### config.mk
export PLATFORM = ihp-sg13g2
export DESIGN_NAME = counter_down_timer
export DESIGN_NICKNAME = d
export VERILOG_FILES = /design/src/rtl/counter_down_timer.sv
export SDC_FILE = /design/constraint.sdc
export NUM_CORES = 1
export LEC_CHECK = 0
export BUFFER_PORTS_ARGS = -buffer_cell sg13g2_buf_2
export CORE_MARGIN = 30
export CORE_UTILIZATION = 50
export CTS_BUF_LIST = sg13g2_buf_8
export DETAILED_ROUTE_END_ITERATION = 7
export GPL_TIMING_DRIVEN = 0
export MAX_ROUTING_LAYER = Metal4
export PLACE_DENSITY = 0.71
export SLEW_MARGIN = 25
export SYNTH_ARGS = -nofsm -noshare
export SYNTH_HDL_FRONTEND = slang
export SYNTH_SLANG_ARGS = --single-unit
### constraint.sdc
create_clock -name clk -period 1.7 [get_ports clk]
set_input_delay 0.255 -clock clk [delete_from_list [all_inputs] [get_ports clk]]
set_output_delay 0.255 -clock clk [all_outputs]
set_load 0.02 [all_outputs]
### src/rtl/counter_down_timer.sv
// Loadable down-counting timer with one-shot or periodic reload.
// It pulses underflow for one cycle at terminal count and reports busy/done.
module counter_down_timer #(
  parameter int unsigned WIDTH = 32
) (
  input  logic             clk,
  input  logic             rst_n,
  input  logic             load,
  input  logic [WIDTH-1:0] load_value,
  input  logic             start,
  input  logic             stop,
  input  logic             auto_reload,
  output logic [WIDTH-1:0] count,
  output logic             underflow,
  output logic             busy,
  output logic             done
);

  typedef enum logic [1:0] {
    IDLE  = 2'd0,
    RUN   = 2'd1,
    PAUSE = 2'd2,
    DONE  = 2'd3
  } state_e;

  localparam logic [WIDTH-1:0] CNT_ONE  = WIDTH'(1);
  localparam logic [WIDTH-1:0] CNT_ZERO = WIDTH'(0);

  state_e           state_q, state_d;
  logic [WIDTH-1:0] count_q, count_d;
  logic [WIDTH-1:0] reload_q, reload_d;
  logic             underflow_q, underflow_d;
  logic             busy_q, busy_d;
  logic             done_q, done_d;

  // start is honoured only when neither load nor stop is asserted.
  logic start_ok;
  assign start_ok = start && !stop;

  always_ff @(posedge clk or negedge rst_n) begin
    if (!rst_n) begin
      state_q     <= IDLE;
      count_q     <= CNT_ZERO;
      reload_q    <= CNT_ZERO;
      underflow_q <= 1'b0;
      busy_q      <= 1'b0;
      done_q      <= 1'b0;
    end else begin
      state_q     <= state_d;
      count_q     <= count_d;
      reload_q    <= reload_d;
      underflow_q <= underflow_d;
      busy_q      <= busy_d;
      done_q      <= done_d;
    end
  end

  always_comb begin
    state_d     = state_q;
    count_d     = count_q;
    reload_d    = reload_q;
    underflow_d = 1'b0;

    if (load) begin
      count_d  = load_value;
      reload_d = load_value;
      state_d  = IDLE;
    end else begin
      case (state_q)
        IDLE: begin
          if (start_ok && (count_q != CNT_ZERO)) state_d = RUN;
        end
        RUN: begin
          if (stop) begin
            state_d = PAUSE;
          end else if (count_q == CNT_ZERO) begin
            // Unreachable under legal control; park in DONE without a pulse.
            state_d = DONE;
          end else if (count_q == CNT_ONE) begin
            underflow_d = 1'b1;
            if (auto_reload) begin
              count_d = reload_q;
            end else begin
              count_d = CNT_ZERO;
              state_d = DONE;
            end
          end else begin
            count_d = count_q - CNT_ONE;
          end
        end
        PAUSE: begin
          if (start_ok) state_d = RUN;
        end
        DONE: begin
          if (start_ok && (reload_q != CNT_ZERO)) begin
            count_d = reload_q;
            state_d = RUN;
          end
        end
        default: state_d = IDLE;
      endcase
    end

    // Status flags are registered copies of the next-state decode.
    busy_d = (state_d == RUN);
    done_d = (state_d == DONE);
  end

  assign count     = count_q;
  assign underflow = underflow_q;
  assign busy      = busy_q;
  assign done      = done_q;

endmodule

Word-level counts from Yosys, hierarchy flattened
Cells that the tools add are included.
Storage, ports and cells
  register bits after elaboration: 69
  bits in latches: 0
  RAM bits: 0
  memory bits (read-only): 0
  input port bits: 38
  output and inout port bits: 35
  word-level logic and storage cells: 47
  memories kept: 0
Cells by class
  add/subtract/negate cells: 1
  multiply operators: 0
  div/mod/pow operators: 0
  magnitude comparators: 0
  equal/unequal tests: 9
  shift-type cells: 0
  mux-type cells: 21
  bitwise operators: 0
  reductions and logical operators: 10
Operator list (number)
  32-bit 2-to-1 mux: 6
  32-bit case mux with 2 select lines: 1
  32-bit nonzero test: 2
  32-bit by 1-bit == test with 1-bit output (second input constant): 1
  32-bit zero test: 1
  32-bit by 1-bit subtractor with 32-bit output (second input constant): 1
  2-bit 2-to-1 mux: 8
  3-bit inequality test (second input constant): 3
  2-bit case mux with 4 select lines: 1
  2-bit == test (second input constant): 3
  1-bit 2-to-1 mux: 5
  2-bit by 1-bit == test with 1-bit output (second input constant): 2
  4-bit AND reduction: 1
  1-bit logical AND: 3
  3-bit nonzero test: 1
  2-bit zero test: 1
  1-bit zero test: 1

Logic depth before layout (Yosys ltp)
Gate-level depths: netlist of run 1.
  depth after elaboration: 7
  mapped depth: 11
  mapped depth without buffers: 6

Least setup slack after synthesis of run 1
OpenSTA, ideal clock, no wires.
  path kind: register to register
  from: reg count_q[26], in the netlist count[26]
  to: reg count_q[30], in the netlist count[30]
  library setup time: 0.128 ns
  data arrival time: 1.415 ns
  required time: 1.572 ns
  setup slack: 0.156 ns
  stages on the path, launching flop included: 11
  buffers on the path: 4
  period minus slack after synthesis: 1.544 ns
  cell sequence: dfrbpq_1 > nor4_2 > and4_1 > buf_8 > nand4_1 > buf_4 > a221oi_1 > buf_4 > buf_16 > o21ai_1 > o21ai_1
On the way
  word-level cells in the longest chain between the ends: 6
  elaborated cells on any way between the ends: 10
  classes of those cells: 1 x add/sub; 2 x eq/ne; 5 x mux; 2 x reduce/logical
RTL lines
  from (decl): RTL line 30  | logic [WIDTH-1:0] count_q, count_d;
  from (signal assigned): RTL line 50  | count_q <= count_d;
  32-bit by 1-bit subtractor with 32-bit output / 32-bit by 1-bit == test with 1-bit output (equally long branches): RTL line 88, 79
  32-bit 2-to-1 mux: RTL line 79  | end else if (count_q == CNT_ONE) begin
  32-bit 2-to-1 mux: RTL line 76  | end else if (count_q == CNT_ZERO) begin
  32-bit 2-to-1 mux: RTL line 74  | if (stop) begin
  32-bit case mux with 2 select lines: RTL line 69  | case (state_q)
  32-bit 2-to-1 mux: RTL line 64  | if (load) begin
Several ways; a longest one is shown, not always the timed one. The select of a mux whose other input is x is not followed.
A chain may end at the register's enable or synchronous reset.

Worst setup path after layout of run 1
  from: reg count_q[5], in the netlist count[5]
  to: reg count_q[14], in the netlist count[14]
Same word-level chain as after synthesis.

==> metrics.log, run 1 <==
INFO  metric mappedNetlistArea = around 0.0074 sq mm
INFO  metric drt_first_pass_iters = 5
INFO  metric initial_core_util = 0.5059
INFO  metric path_buf_inv = 5
INFO  metric synth.net_count = between 400 and 500
INFO  metric status = finished with violations
INFO  metric fin_worst_skew = roughly 0.0044 ns
INFO  metric cts_hold_repair.buffers = 0
INFO  metric synth_top_flop_cell = sg13g2_dfrbpq_1
INFO  metric route.vias.total = between 4000 and 5000
INFO  metric power_per_cell_area = 451.6 mW/mm^2
INFO  metric multi_input_area = roughly 0.0035 sq mm
INFO  metric metal4_wirelength = between 1.5 and 2 mm
INFO  metric cap_violations = 0
INFO  metric layout_setup_ws = -0.05052 ns
INFO  metric numClockSinks = around 70
INFO  metric clk_path_buf_depth = 2
INFO  metric ctsHtreeMaxLevel = 4
INFO  metric final_hold_viol_count = 0
INFO  metric boundaryPins = 73
INFO  metric fillCellCount = between 700 and 800
INFO  metric endpoint_class_of_the_critical_path = register
INFO  metric ff_latch_area = 0.003395 sq mm
INFO  metric insertion_delay = between 0.2 and 0.25 ns
INFO  metric maximum_number_of_pins_on_one_net_before_global_route_repair = 17
INFO  metric max_freq = about 0.57 GHz
INFO  metric cts_inserted_buffers = 17
INFO  metric netlist.top_cell.by_area = sg13g2_dfrbpq_1
INFO  metric metal2_length = between 10 and 15 mm
INFO  metric path_class = register to register
INFO  metric core_region_area = between 0.01 and 0.015 sq mm
INFO  metric worstSetupStartpointType = register
INFO  metric seq_area_frac_synth = 0.4549
INFO  metric drt_first_iter_violations = 350
INFO  metric area.growth.synth_to_final = 24.95%
INFO  metric gp_routability_congestion = 0.6428
INFO  metric worstMarginPinSlew = slightly below 0.3 ns
INFO  metric cts_tree = done
INFO  metric cp_cell_sequence = nor4_2, and2_1, buf_2, nand4_1, buf_4, a221oi_1, buf_4, buf_16, buf_16, a22oi_1, o21ai_1
INFO  metric synth_area_per_cell = approximately 16 sq um
INFO  metric path_max_fanout = 8
INFO  metric maxSlewViolCount = 0
INFO  metric critical_path_arrival = roughly 1.9 ns
INFO  metric ys_ff_latch = 69
INFO  metric grt_first_pass_wirelength = 30.96 mm
INFO  metric power_leakage = 398.2 nW
INFO  metric vias_in_the_first_global_route = between 4000 and 5000
INFO  metric wirelength = around 21 mm
INFO  metric antenna_cells_inserted = 0
INFO  metric synth_top_cell_area_share = 0.4549
INFO  metric vias_per_cell = 7.060
INFO  metric synth_top_cells_by_count = sg13g2_dfrbpq_1 (69), sg13g2_o21ai_1 (62), sg13g2_nand2_1 (32)
INFO  metric cp_data_required_time = roughly 1.8 ns
INFO  metric root_buffer = sg13g2_buf_8
INFO  metric violations = max-fanout violations, negative setup slack
INFO  metric antenna_found_initial = 0
INFO  metric hold_class = primary input to register
INFO  metric global_route.overflow_total = 0
INFO  metric grtUsageTotal = 0.1168
INFO  metric irDropWorstVdd = just under 0.008 V
INFO  metric final.min_clock_period = between 1.5 and 2 ns
INFO  metric io_buffer_count = between 70 and 80
INFO  metric synth_cell_type_count = 35
INFO  metric ys_warn_count = 1
INFO  metric wire_per_inst = about 35 um
INFO  metric rsz0062_at_grt = true
INFO  metric die_h = roughly 180 um
INFO  metric antenna_left = 0
INFO  metric wl_metal3 = 9.602 mm
INFO  metric chipWidth = 181.9 um
INFO  metric post-dp-hpwl = around 16 mm
INFO  metric worst_stage_delay_on_the_critical_path = about 0.23 ns
INFO  metric stdcell_count = just over 600
INFO  metric post-layout-total-power = ~0.0042 W
INFO  metric crit_family = buffers and inverters
INFO  metric finalSetupViolations = 8
INFO  metric slew_headroom = 0.8838
INFO  metric worst_setup_hold_path_clk_slew = approximately 0.030 ns
INFO  metric synth_area_leaders = sg13g2_dfrbpq_1 (45%), sg13g2_o21ai_1 (7.6%), sg13g2_a221oi_1 (4.9%)
INFO  metric drive_gt1_frac = 0.2492
INFO  metric fp.dieArea = between 0.03 and 0.04 sq mm
INFO  metric placement_rows = 32
INFO  metric post-place-cells = approximately 550
INFO  metric fin_nets = approximately 640
INFO  metric postSynthCellCount = roughly 450
INFO  metric crit_slowest_cell = sg13g2_nor4_2
INFO  metric synthMostInstantiatedCell = sg13g2_dfrbpq_1
INFO  metric well_tap_count = 0
INFO  metric finalCritPeriodShare = 1.030
INFO  metric fanout_violations = 1
INFO  metric remaining_drc_errors = 0
==> metrics by stage <==
| stage | TNS [ns] | setup slack [ns] | instance area, sq um | hold WS [ns] | util |
|---|---|---|---|---|---|
| 5_1_grt | -1.457 | -0.1428 | 9286 | 0.1885 | 0.6322 |
| 3_3_place_gp | -1.001 | -0.09433 | 8076 | 0.2923 | 0.5498 |
| 2_1_floorplan | 0 | 0.1565 | 7432 | 0.2790 | - |
| 6_report | -0.2354 | -0.05052 | 9286 | 0.2063 | 0.6322 |
| 3_5_place_dp | -7.042 | -0.3453 | 8308 | 0.2982 | 0.5656 |
| 4_1_cts | 0 | 0.0005097 | 8969 | 0.1950 | 0.6105 |
==> area by class of cell <==
| cell class | count | area share |
|---|---|---|
| multi-input cells | 318 | 0.3800 |
| plain buffers | 35 | 0.05334 |
| flip-flops and latches | 69 | 0.3656 |
| clock buffers | 17 | 0.04318 |
| clock inverters | 11 | 0.006448 |
| inverters | 29 | 0.01700 |
| repair buffers | 135 | 0.1344 |
==> logic make-up after synthesis <==
group / share of synthesized area
AND/OR/NAND/NOR: 0.2002
flip-flops: 0.4549
XOR/XNOR: 0.02149
AO/OA/AOI/OAI: 0.1969
buffers and inverters: 0.08497
multiplexers: 0.04151
==> routing by layer <==
metal   vias up  GRT usage  part of all wire
Metal3      263     0.1368              0.45
Metal2     2053     0.2069              0.48
Metal1     2019          -                 -
Metal4        0   0.001195             0.073
Metal5        -          -                 0
==> cell usage in the layout (no fill, tap or decap), types with 17 or more instances in the layout <==
| cell | instances |
|---|---|
| sg13g2_a22oi_1 | 21 |
| sg13g2_a221oi_1 | 25 |
| sg13g2_nand2_1 | 32 |
| sg13g2_mux2_1 | 17 |
| sg13g2_buf_2 | 76 |
| sg13g2_and2_1 | 17 |
| sg13g2_a21oi_1 | 20 |
| sg13g2_buf_1 | 68 |
| sg13g2_o21ai_1 | 62 |
| sg13g2_inv_1 | 40 |
| sg13g2_buf_8 | 27 |
| sg13g2_dfrbpq_1 | 61 |
| sg13g2_nor2_1 | 19 |
==> sequential cells by signal, summed over array words and instances (netlist names) <==
register / count
underflow: 1
count: 32
busy: 1
reload_q: 32
done: 1
state_q: 2
==> report_power, final <==
part / internal (W) / switching (W)
clock: 0.000746 / 0.000475
combinational: 0.000227 / 0.000288
sequential: 0.00234 / 0.000113
==> tightest hold or removal path: stages <==
cell and delay, ns:
sg13g2_buf_2 0.06, sg13g2_nand2_1 0.05, sg13g2_o21ai_1 0.04
==> final timing paths <==
kind,endpoint,depth (start not counted),from,slack [ns]
setup / recovery,count[14],11,count[5],-0.05
hold reg to reg,count[30],2,count[30],0.31
min in group asynchronous,reload_q[8],2,rst_n,0.41
setup reg to reg,count[14],11,count[5],-0.05
hold / removal,reload_q[9],3,load_value[9],0.21
max in group asynchronous,count[11],4,rst_n,0.65
==> timing repair <==
item                                    CTS  global route
setup buffers                            16            16
pin swaps                                12            24
resized for setup                        20            26
endpoints found under the setup margin   29            29
Power figures use the tool's default switching activity.
==> run 2, diff against run 1 <==
--- a/config.mk
+++ b/config.mk
@@ -12,7 +12,7 @@
 export DETAILED_ROUTE_END_ITERATION = 7
 export GPL_TIMING_DRIVEN = 0
 export MAX_ROUTING_LAYER = Metal4
-export PLACE_DENSITY = 0.71
+export PLACE_DENSITY = 0.74
 export SLEW_MARGIN = 25
 export SYNTH_ARGS = -nofsm -noshare
 export SYNTH_HDL_FRONTEND = slang
==> constraint.sdc (replaced) <==
create_clock -name clk -period 1.5 [get_ports clk]
set_input_delay 0.225 -clock clk [delete_from_list [all_inputs] [get_ports clk]]
set_output_delay 0.225 -clock clk [all_outputs]
set_load 0.02 [all_outputs]
==> metrics.log, run 2 (synthesis results as in run 1) <==
INFO  metric grt_first_pass_wirelength = 32.77 mm (+5.9%)
INFO  metric crit_family = simple AND/OR/NAND/NOR gates
INFO  metric endpoint_class_of_the_critical_path = register
INFO  metric vias_per_cell = 7.230 (+2.4%)
INFO  metric antenna_left = 0 (unchanged)
INFO  metric core_region_area = 0.01469 sq mm (unchanged)
INFO  metric drt_first_iter_violations = 493 (+41%)
INFO  metric worst-r2r-setup-slack = -0.23 ns (-0.18 ns)
INFO  metric cp_cell_sequence = nor4_2, and4_2, nand4_1, buf_4, a221oi_1, buf_4, buf_16, buf_16, a22oi_1, o21ai_1
INFO  metric wirelength = 23.47 mm (+10%)
INFO  metric drt_first_pass_iters = 7 (+2)
INFO  metric boundaryPins = 73 (unchanged)
INFO  metric cp_data_required_time = 1.58 ns (-0.22 ns)
INFO  metric mostFrequentLayoutCell = sg13g2_buf_1
INFO  metric cap_violations = 0 (unchanged)
INFO  metric drive_gt1_frac = 0.2868 (+0.03762)
INFO  metric cts_hold_repair.buffers = 0 (unchanged)
INFO  metric rsz0062_at_grt = true
INFO  metric crit_slowest_cell = sg13g2_and4_2
INFO  metric power_per_cell_area = 487.2 mW/mm^2 (+7.9%)
INFO  metric global_route.overflow_total = 0 (unchanged)
INFO  metric violations = max-fanout violations, negative setup slack
INFO  metric chipWidth = 181.9 um (unchanged)
INFO  metric area.growth.synth_to_final = 33.81%
INFO  metric path_max_fanout = 8 (unchanged)
INFO  metric well_tap_count = 0 (unchanged)
INFO  metric finish.utilization = 0.6770 (+0.04484)
INFO  metric vias_in_the_first_global_route = 4356 (+3.7%)
INFO  metric numClockSinks = 69 (unchanged)
INFO  metric path_class = register to register
INFO  metric grtUsageTotal = 0.1228 (+0.005996)
INFO  metric highest_count_cells_in_the_layout_ignoring_fill_and_taps = sg13g2_buf_1 (89), sg13g2_buf_2 (85), sg13g2_o21ai_1 (62), sg13g2_dfrbpq_1 (52), sg13g2_inv_1 (40)
INFO  metric worst_stage_delay_on_the_critical_path = 0.27 ns (+0.04 ns)
INFO  metric worstSetupStartpointType = register
INFO  metric status = finished with violations
INFO  metric placement.cell_area = 0.008334 sq mm (+0.31%)
INFO  metric max_freq = 0.5766 GHz (+0.93%)
INFO  metric fanout_violations = 1 (unchanged)
INFO  metric path_buf_inv = 4 (-1)
INFO  metric fin_nets = 681 (+5.9%)
INFO  metric fin_worst_skew = 0.006071 ns (+0.001705 ns)
INFO  metric slew_headroom = 0.8784 (-0.005400)
INFO  metric initial_core_util = 0.5059 (unchanged)
INFO  metric remaining_drc_errors = 0 (unchanged)
INFO  metric fillCellCount = 669 (-13%)
INFO  metric hold_class = primary input to register
INFO  metric critical_path_arrival = 1.82 ns (-0.03 ns)
INFO  metric placement_rows = 32 (unchanged)
INFO  metric power_leakage = 382.0 nW (-4.1%)
INFO  metric finalCritPeriodShare = 1.156 (+0.1266)
INFO  metric maximum_number_of_pins_on_one_net_before_global_route_repair = 17 (unchanged)
INFO  metric wire_per_inst = 36.00 um (+3.7%)
INFO  metric worst_setup_hold_path_clk_slew = 0.03 ns (about the same)
INFO  metric post-layout-total-power = 0.004845 W (+16%)
INFO  metric antenna_cells_inserted = 0 (unchanged)
INFO  metric finalSetupViolations = 33 (+25)
INFO  metric cts_tree = done
INFO  metric final_hold_viol_count = 0 (unchanged)
INFO  metric gp_routability_congestion = 0.6352 (-1.2%)
INFO  metric ctsHtreeMaxLevel = 4 (unchanged)
INFO  metric route.vias.total = 4714 (+8.7%)
INFO  metric layout_setup_ws = -0.2344 ns (-0.1839 ns)
INFO  metric irDropWorstVdd = 0.005573 V (-29%)
INFO  metric fp.dieArea = 0.03309 sq mm (unchanged)
INFO  metric die_h = 181.9 um (unchanged)
INFO  metric insertion_delay = 0.23 ns (about the same)
INFO  metric antenna_found_initial = 0 (unchanged)
INFO  metric post-dp-hpwl = 16.16 mm (about the same)
INFO  metric clk_path_buf_depth = 2 (unchanged)
INFO  metric io_buffer_count = 71 (unchanged)
INFO  metric maxSlewViolCount = 0 (unchanged)
INFO  metric design_area = 0.009945 sq mm (+7.1%)
INFO  metric cts_inserted_buffers = 17 (unchanged)
INFO  metric root_buffer = sg13g2_buf_8
INFO  metric final.min_clock_period = 1.734 ns (-0.01611 ns)
INFO  metric worstMarginPinSlew = 0.3050 ns (+0.01354 ns)
-- run 2: changes by cell type in the layout (fill, tap and decap cells not counted), moves of 2 or more --
cell | before | now
sg13g2_buf_1 | 68 | 89
sg13g2_buf_2 | 76 | 85
sg13g2_dfrbpq_1 | 61 | 52
sg13g2_dfrbpq_2 | 8 | 17
sg13g2_buf_16 | 3 | 10
sg13g2_buf_8 | 27 | 32
sg13g2_buf_4 | 13 | 9
sg13g2_a21oi_1 | 20 | 17
sg13g2_a21oi_2 | 1 | 4
sg13g2_nor2_1 | 19 | 17
sg13g2_nor2_2 | 0 | 2
-- run 2: area by class of cell --
| type | instances | area [sq um] | share of cell area |
|---|---|---|---|
| plain buffers | 30 | 489.9 | 0.04926 |
| clock buffers | 17 | 401.0 | 0.04032 |
| clock inverters | 11 | 59.88 | 0.006021 |
| inverters | 29 | 157.9 | 0.01587 |
| multi-input cells | 318 | 3560 | 0.3580 |
| flip-flops and latches | 69 | 3411 | 0.3430 |
| repair buffers | 178 | 1865 | 0.1876 |
-- run 2: worst reg2reg max path: cells and delay by family (launching register included) --
kind | cells | stage delay [ns]
DFF | 1 | 0.22
and+or+nand+nor | 3 | 0.57
AOI/OAI and AO/OA | 3 | 0.36
buffers and inverters | 4 | 0.44
-- run 2: path summary, 6_finish.rpt --
check                      cells past startpoint            to            from
max                                           10     count[14]       count[15]
min                                            3  reload_q[13]  load_value[13]
max reg2reg                                   10     count[14]       count[15]
min reg2reg                                    2     count[30]       count[30]
max in group asynchronous                      5     count[30]           rst_n
min in group asynchronous                      3      count[8]           rst_n
-- run 2: repair_timing --
action | 4_1_cts | 5_1_grt
setup buffers | 57 | 28
endpoints found under the setup margin | 32 | 38
endpoints found under the hold margin | 0 | 0
pin swaps | 35 | 46
resized for setup | 59 | 29
-- run 2: stage by stage --
step                std cells  hold slack, ns  TNS [ns]  worst slack, ns
floorplan                 451          0.2790         0         0.001949
finish                    652          0.1781    -3.819          -0.2344
global placement          522          0.2951    -6.167          -0.2644
global route              652          0.1677    -6.252          -0.2967
detailed placement        556          0.2976    -13.57          -0.5189
CTS                       631          0.1664    -1.401          -0.1187
-- run 2: report_power, final --
part	internal, W	total (W)	switching (W)
combinational	0.000282	0.000639	0.000357
clock	0.000846	0.00142	0.000571
sequential	0.00266	0.00279	0.000125
total	0.00379	0.00484	0.00105
-- run 2: layer usage --
layer   wire length (um)  track usage  part of all wire  vias up
Metal1                 -            -                 -     2087
Metal4              2746     0.009297              0.12        0
Metal5                 0            -                 0        -
Metal3              9958       0.1357              0.42      439
Metal2             10760       0.2199              0.46     2188
==> run 3, diff against run 2 <==
==> constraint.sdc (replaced) <==
create_clock -name clk -period 1.5 [get_ports clk]
set_input_delay 0.15 -clock clk [delete_from_list [all_inputs] [get_ports clk]]
set_output_delay 0.15 -clock clk [all_outputs]
set_load 0.02 [all_outputs]
==> metrics.log, run 3 (synthesis results as in run 1) <==
INFO  metric power_leakage = 381.8 nW (about the same)
INFO  metric fillCellCount = 671 (+0.30%)
INFO  metric finalCritPeriodShare = 1.156 (about the same)
INFO  metric mostFrequentLayoutCell = sg13g2_buf_1
INFO  metric seq_power_share = 0.577 (about the same)
INFO  metric hold_ws = 0.1030 ns (-0.07508 ns)
INFO  metric post-dp-hpwl = 16.16 mm (unchanged)
INFO  metric io_buffer_count = 71 (unchanged)
INFO  metric maxSlewViolCount = 0 (unchanged)
INFO  metric irDropWorstVdd = 0.005541 V (-0.57%)
INFO  metric cp_data_required_time = 1.58 ns (about the same)
INFO  metric worst_stage_delay_on_the_critical_path = 0.26 ns (about the same)
INFO  metric endpoint_class_of_the_critical_path = register
INFO  metric crit_family = simple AND/OR/NAND/NOR gates
INFO  metric fin_worst_skew = 0.005315 ns (-0.0007555 ns)
INFO  metric die_h = 181.9 um (unchanged)
INFO  metric initial_core_util = 0.5059 (unchanged)
INFO  metric power_per_cell_area = 486.8 mW/mm^2 (about the same)
INFO  metric fanout_violations = 1 (unchanged)
INFO  metric ff_latch_area = 0.003411 sq mm (unchanged)
INFO  metric drt_first_iter_violations = 513 (+4.1%)
INFO  metric insertion_delay = 0.23 ns (about the same)
INFO  metric chipWidth = 181.9 um (unchanged)
INFO  metric fin_tns_setup = -3.660 ns (+0.1586 ns)
INFO  metric cts_hold_repair.buffers = 0 (unchanged)
INFO  metric numClockSinks = 69 (unchanged)
INFO  metric clk_path_buf_depth = 2 (unchanged)
INFO  metric grtUsageTotal = 0.1228 (unchanged)
INFO  metric stdcell_count = 652 (unchanged)
INFO  metric finish.utilization = 0.6768 (about the same)
INFO  metric final_hold_viol_count = 0 (unchanged)
INFO  metric worstMarginPinSlew = 0.2924 ns (-0.01258 ns)
INFO  metric path_buf_inv = 4 (unchanged)
INFO  metric part_of_the_total_power_dissipated_in_the_clock_network = 0.292 (about the same)
INFO  metric worst_setup_hold_path_clk_slew = 0.03 ns (about the same)
INFO  metric crit_slowest_cell = sg13g2_and4_2
INFO  metric cap_violations = 0 (unchanged)
INFO  metric cp_cell_sequence = nor4_2, and4_2, nand4_1, buf_4, a221oi_1, buf_4, buf_16, buf_16, a22oi_1, o21ai_1
INFO  metric max_freq = 0.5766 GHz (about the same)
INFO  metric maximum_number_of_pins_on_one_net_before_global_route_repair = 17 (unchanged)
INFO  metric ctsHtreeMaxLevel = 4 (unchanged)
INFO  metric area.growth.synth_to_final = 33.76% (about the same)
INFO  metric root_buffer = sg13g2_buf_8
INFO  metric finalSetupViolations = 32 (-3.0%)
INFO  metric gp_routability_congestion = 0.6352 (unchanged)
INFO  metric cts_tree = done
INFO  metric grt_first_pass_wirelength = 32.77 mm (unchanged)
INFO  metric multi_input_area = 0.003560 sq mm (unchanged)
INFO  metric comb_power_share = 0.132 (about the same)
INFO  metric vias_per_cell = 7.183 (-0.66%)
INFO  metric status = finished with violations
INFO  metric boundaryPins = 73 (unchanged)
INFO  metric sw_frac_of_total = 0.2166 (-0.0007398)
INFO  metric well_tap_count = 0 (unchanged)
INFO  metric worstSetupStartpointType = register
INFO  metric wire_per_inst = 35.95 um (-0.12%)
INFO  metric path_class = register to register
INFO  metric fp.dieArea = 0.03309 sq mm (unchanged)
INFO  metric post-place-cells = 556 (unchanged)
INFO  metric route.vias.total = 4683 (-0.66%)
INFO  metric fin_nets = 681 (unchanged)
INFO  metric placement_rows = 32 (unchanged)
INFO  metric antenna_found_initial = 0 (unchanged)
INFO  metric final.min_clock_period = 1.734 ns (-0.0002460 ns)
INFO  metric p_int = 0.003791 W (about the same)
INFO  metric worst-r2r-setup-slack = -0.23 ns (about the same)
INFO  metric hold_class = primary input to register
INFO  metric global_route.overflow_total = 0 (unchanged)
INFO  metric vias_in_the_first_global_route = 4356 (unchanged)
INFO  metric place_worst_setup_slack = -0.5189 ns (unchanged)
INFO  metric cts_inserted_buffers = 17 (unchanged)
INFO  metric path_max_fanout = 8 (unchanged)
INFO  metric slew_headroom = 0.8834 (+0.005019)
INFO  metric antenna_left = 0 (unchanged)
INFO  metric remaining_drc_errors = 0 (unchanged)
INFO  metric drive_gt1_frac = 0.2837 (-0.003067)
INFO  metric core_region_area = 0.01469 sq mm (unchanged)
INFO  metric rsz0062_at_grt = true
INFO  metric total_switching_power = 0.001048 W (-0.45%)
INFO  metric antenna_cells_inserted = 0 (unchanged)
INFO  metric critical_path_arrival = 1.82 ns (about the same)
INFO  metric violations = max-fanout violations, negative setup slack
INFO  metric wirelength = 23.44 mm (-0.12%)
INFO  metric highest_count_cells_in_the_layout_ignoring_fill_and_taps = sg13g2_buf_1 (91), sg13g2_buf_2 (83), sg13g2_o21ai_1 (62), sg13g2_dfrbpq_1 (52), sg13g2_inv_1 (40)
INFO  metric drt_first_pass_iters = 4 (-3)
INFO  metric layout_setup_ws = -0.2342 ns (+0.0002460 ns)
run 3: changes by cell type in the layout (fill, tap and decap cells not counted):
cell / change
sg13g2_buf_2: -2
sg13g2_buf_1: +2
run 3: routing by layer:
| metal | up-vias | part of all wire | routed length, um | track usage |
|---|---|---|---|---|
| Metal1 | 2090 | - | - | - |
| Metal2 | 2169 | 0.45 | 10640 | 0.2199 |
| Metal3 | 424 | 0.42 | 9918 | 0.1357 |
| Metal4 | 0 | 0.12 | 2880 | 0.009297 |
| Metal5 | - | 0 | 0 | - |
run 3: per-stage QoR:
stage | cell area, sq um | total power (W)
3_3_place_gp | 8087 | 0.003304
5_1_grt | 9941 | 0.004969
6_report | 9941 | 0.004839
3_5_place_dp | 8334 | 0.003340
4_1_cts | 9555 | 0.004792
2_1_floorplan | 7443 | 0.003071
run 3: final timing paths:
path | from | to | cells after the start
max | count[15] | count[14] | 10
min | load_value[13] | reload_q[13] | 3
max reg2reg | count[15] | count[14] | 10
min reg2reg | count[30] | count[30] | 2
max in group asynchronous | rst_n | count[30] | 5
min in group asynchronous | rst_n | count[8] | 3
run 3: power groups by stage:
stage | logic (W) | registers [W] | clock network, W
6_report | 0.000638 | 0.00279 | 0.00141
2_1_floorplan | 0.000262 | 0.00281 | 0
5_1_grt | 0.000686 | 0.00280 | 0.00148
3_5_place_dp | 0.000547 | 0.00279 | 0
4_1_cts | 0.000600 | 0.00278 | 0.00141
3_3_place_gp | 0.000515 | 0.00279 | 0
run 3: what timing repair did:
action                                  in CTS  in global routing
endpoints found under the setup margin      32                 36
resized for setup                           59                 27
pin swaps                                   35                 46
setup buffers                               57                 28
run 3: layout make-up:
type	instances	share of cell area
flip-flops and latches	69	0.3431
clock buffers	17	0.04034
repair buffers	178	0.1873
inverters	29	0.01588
clock inverters	11	0.006023
multi-input cells	318	0.3581
plain buffers	30	0.04928
run 3: worst register-to-register path: stages, from the launching register on:
cell,delay [ns]
sg13g2_dfrbpq_2,0.22
sg13g2_nor4_2,0.18
sg13g2_and4_2,0.27
sg13g2_nand4_1,0.13
sg13g2_buf_4,0.12
sg13g2_a221oi_1,0.22
sg13g2_buf_4,0.18
sg13g2_buf_16,0.08
sg13g2_buf_16,0.07
sg13g2_a22oi_1,0.07
sg13g2_o21ai_1,0.07
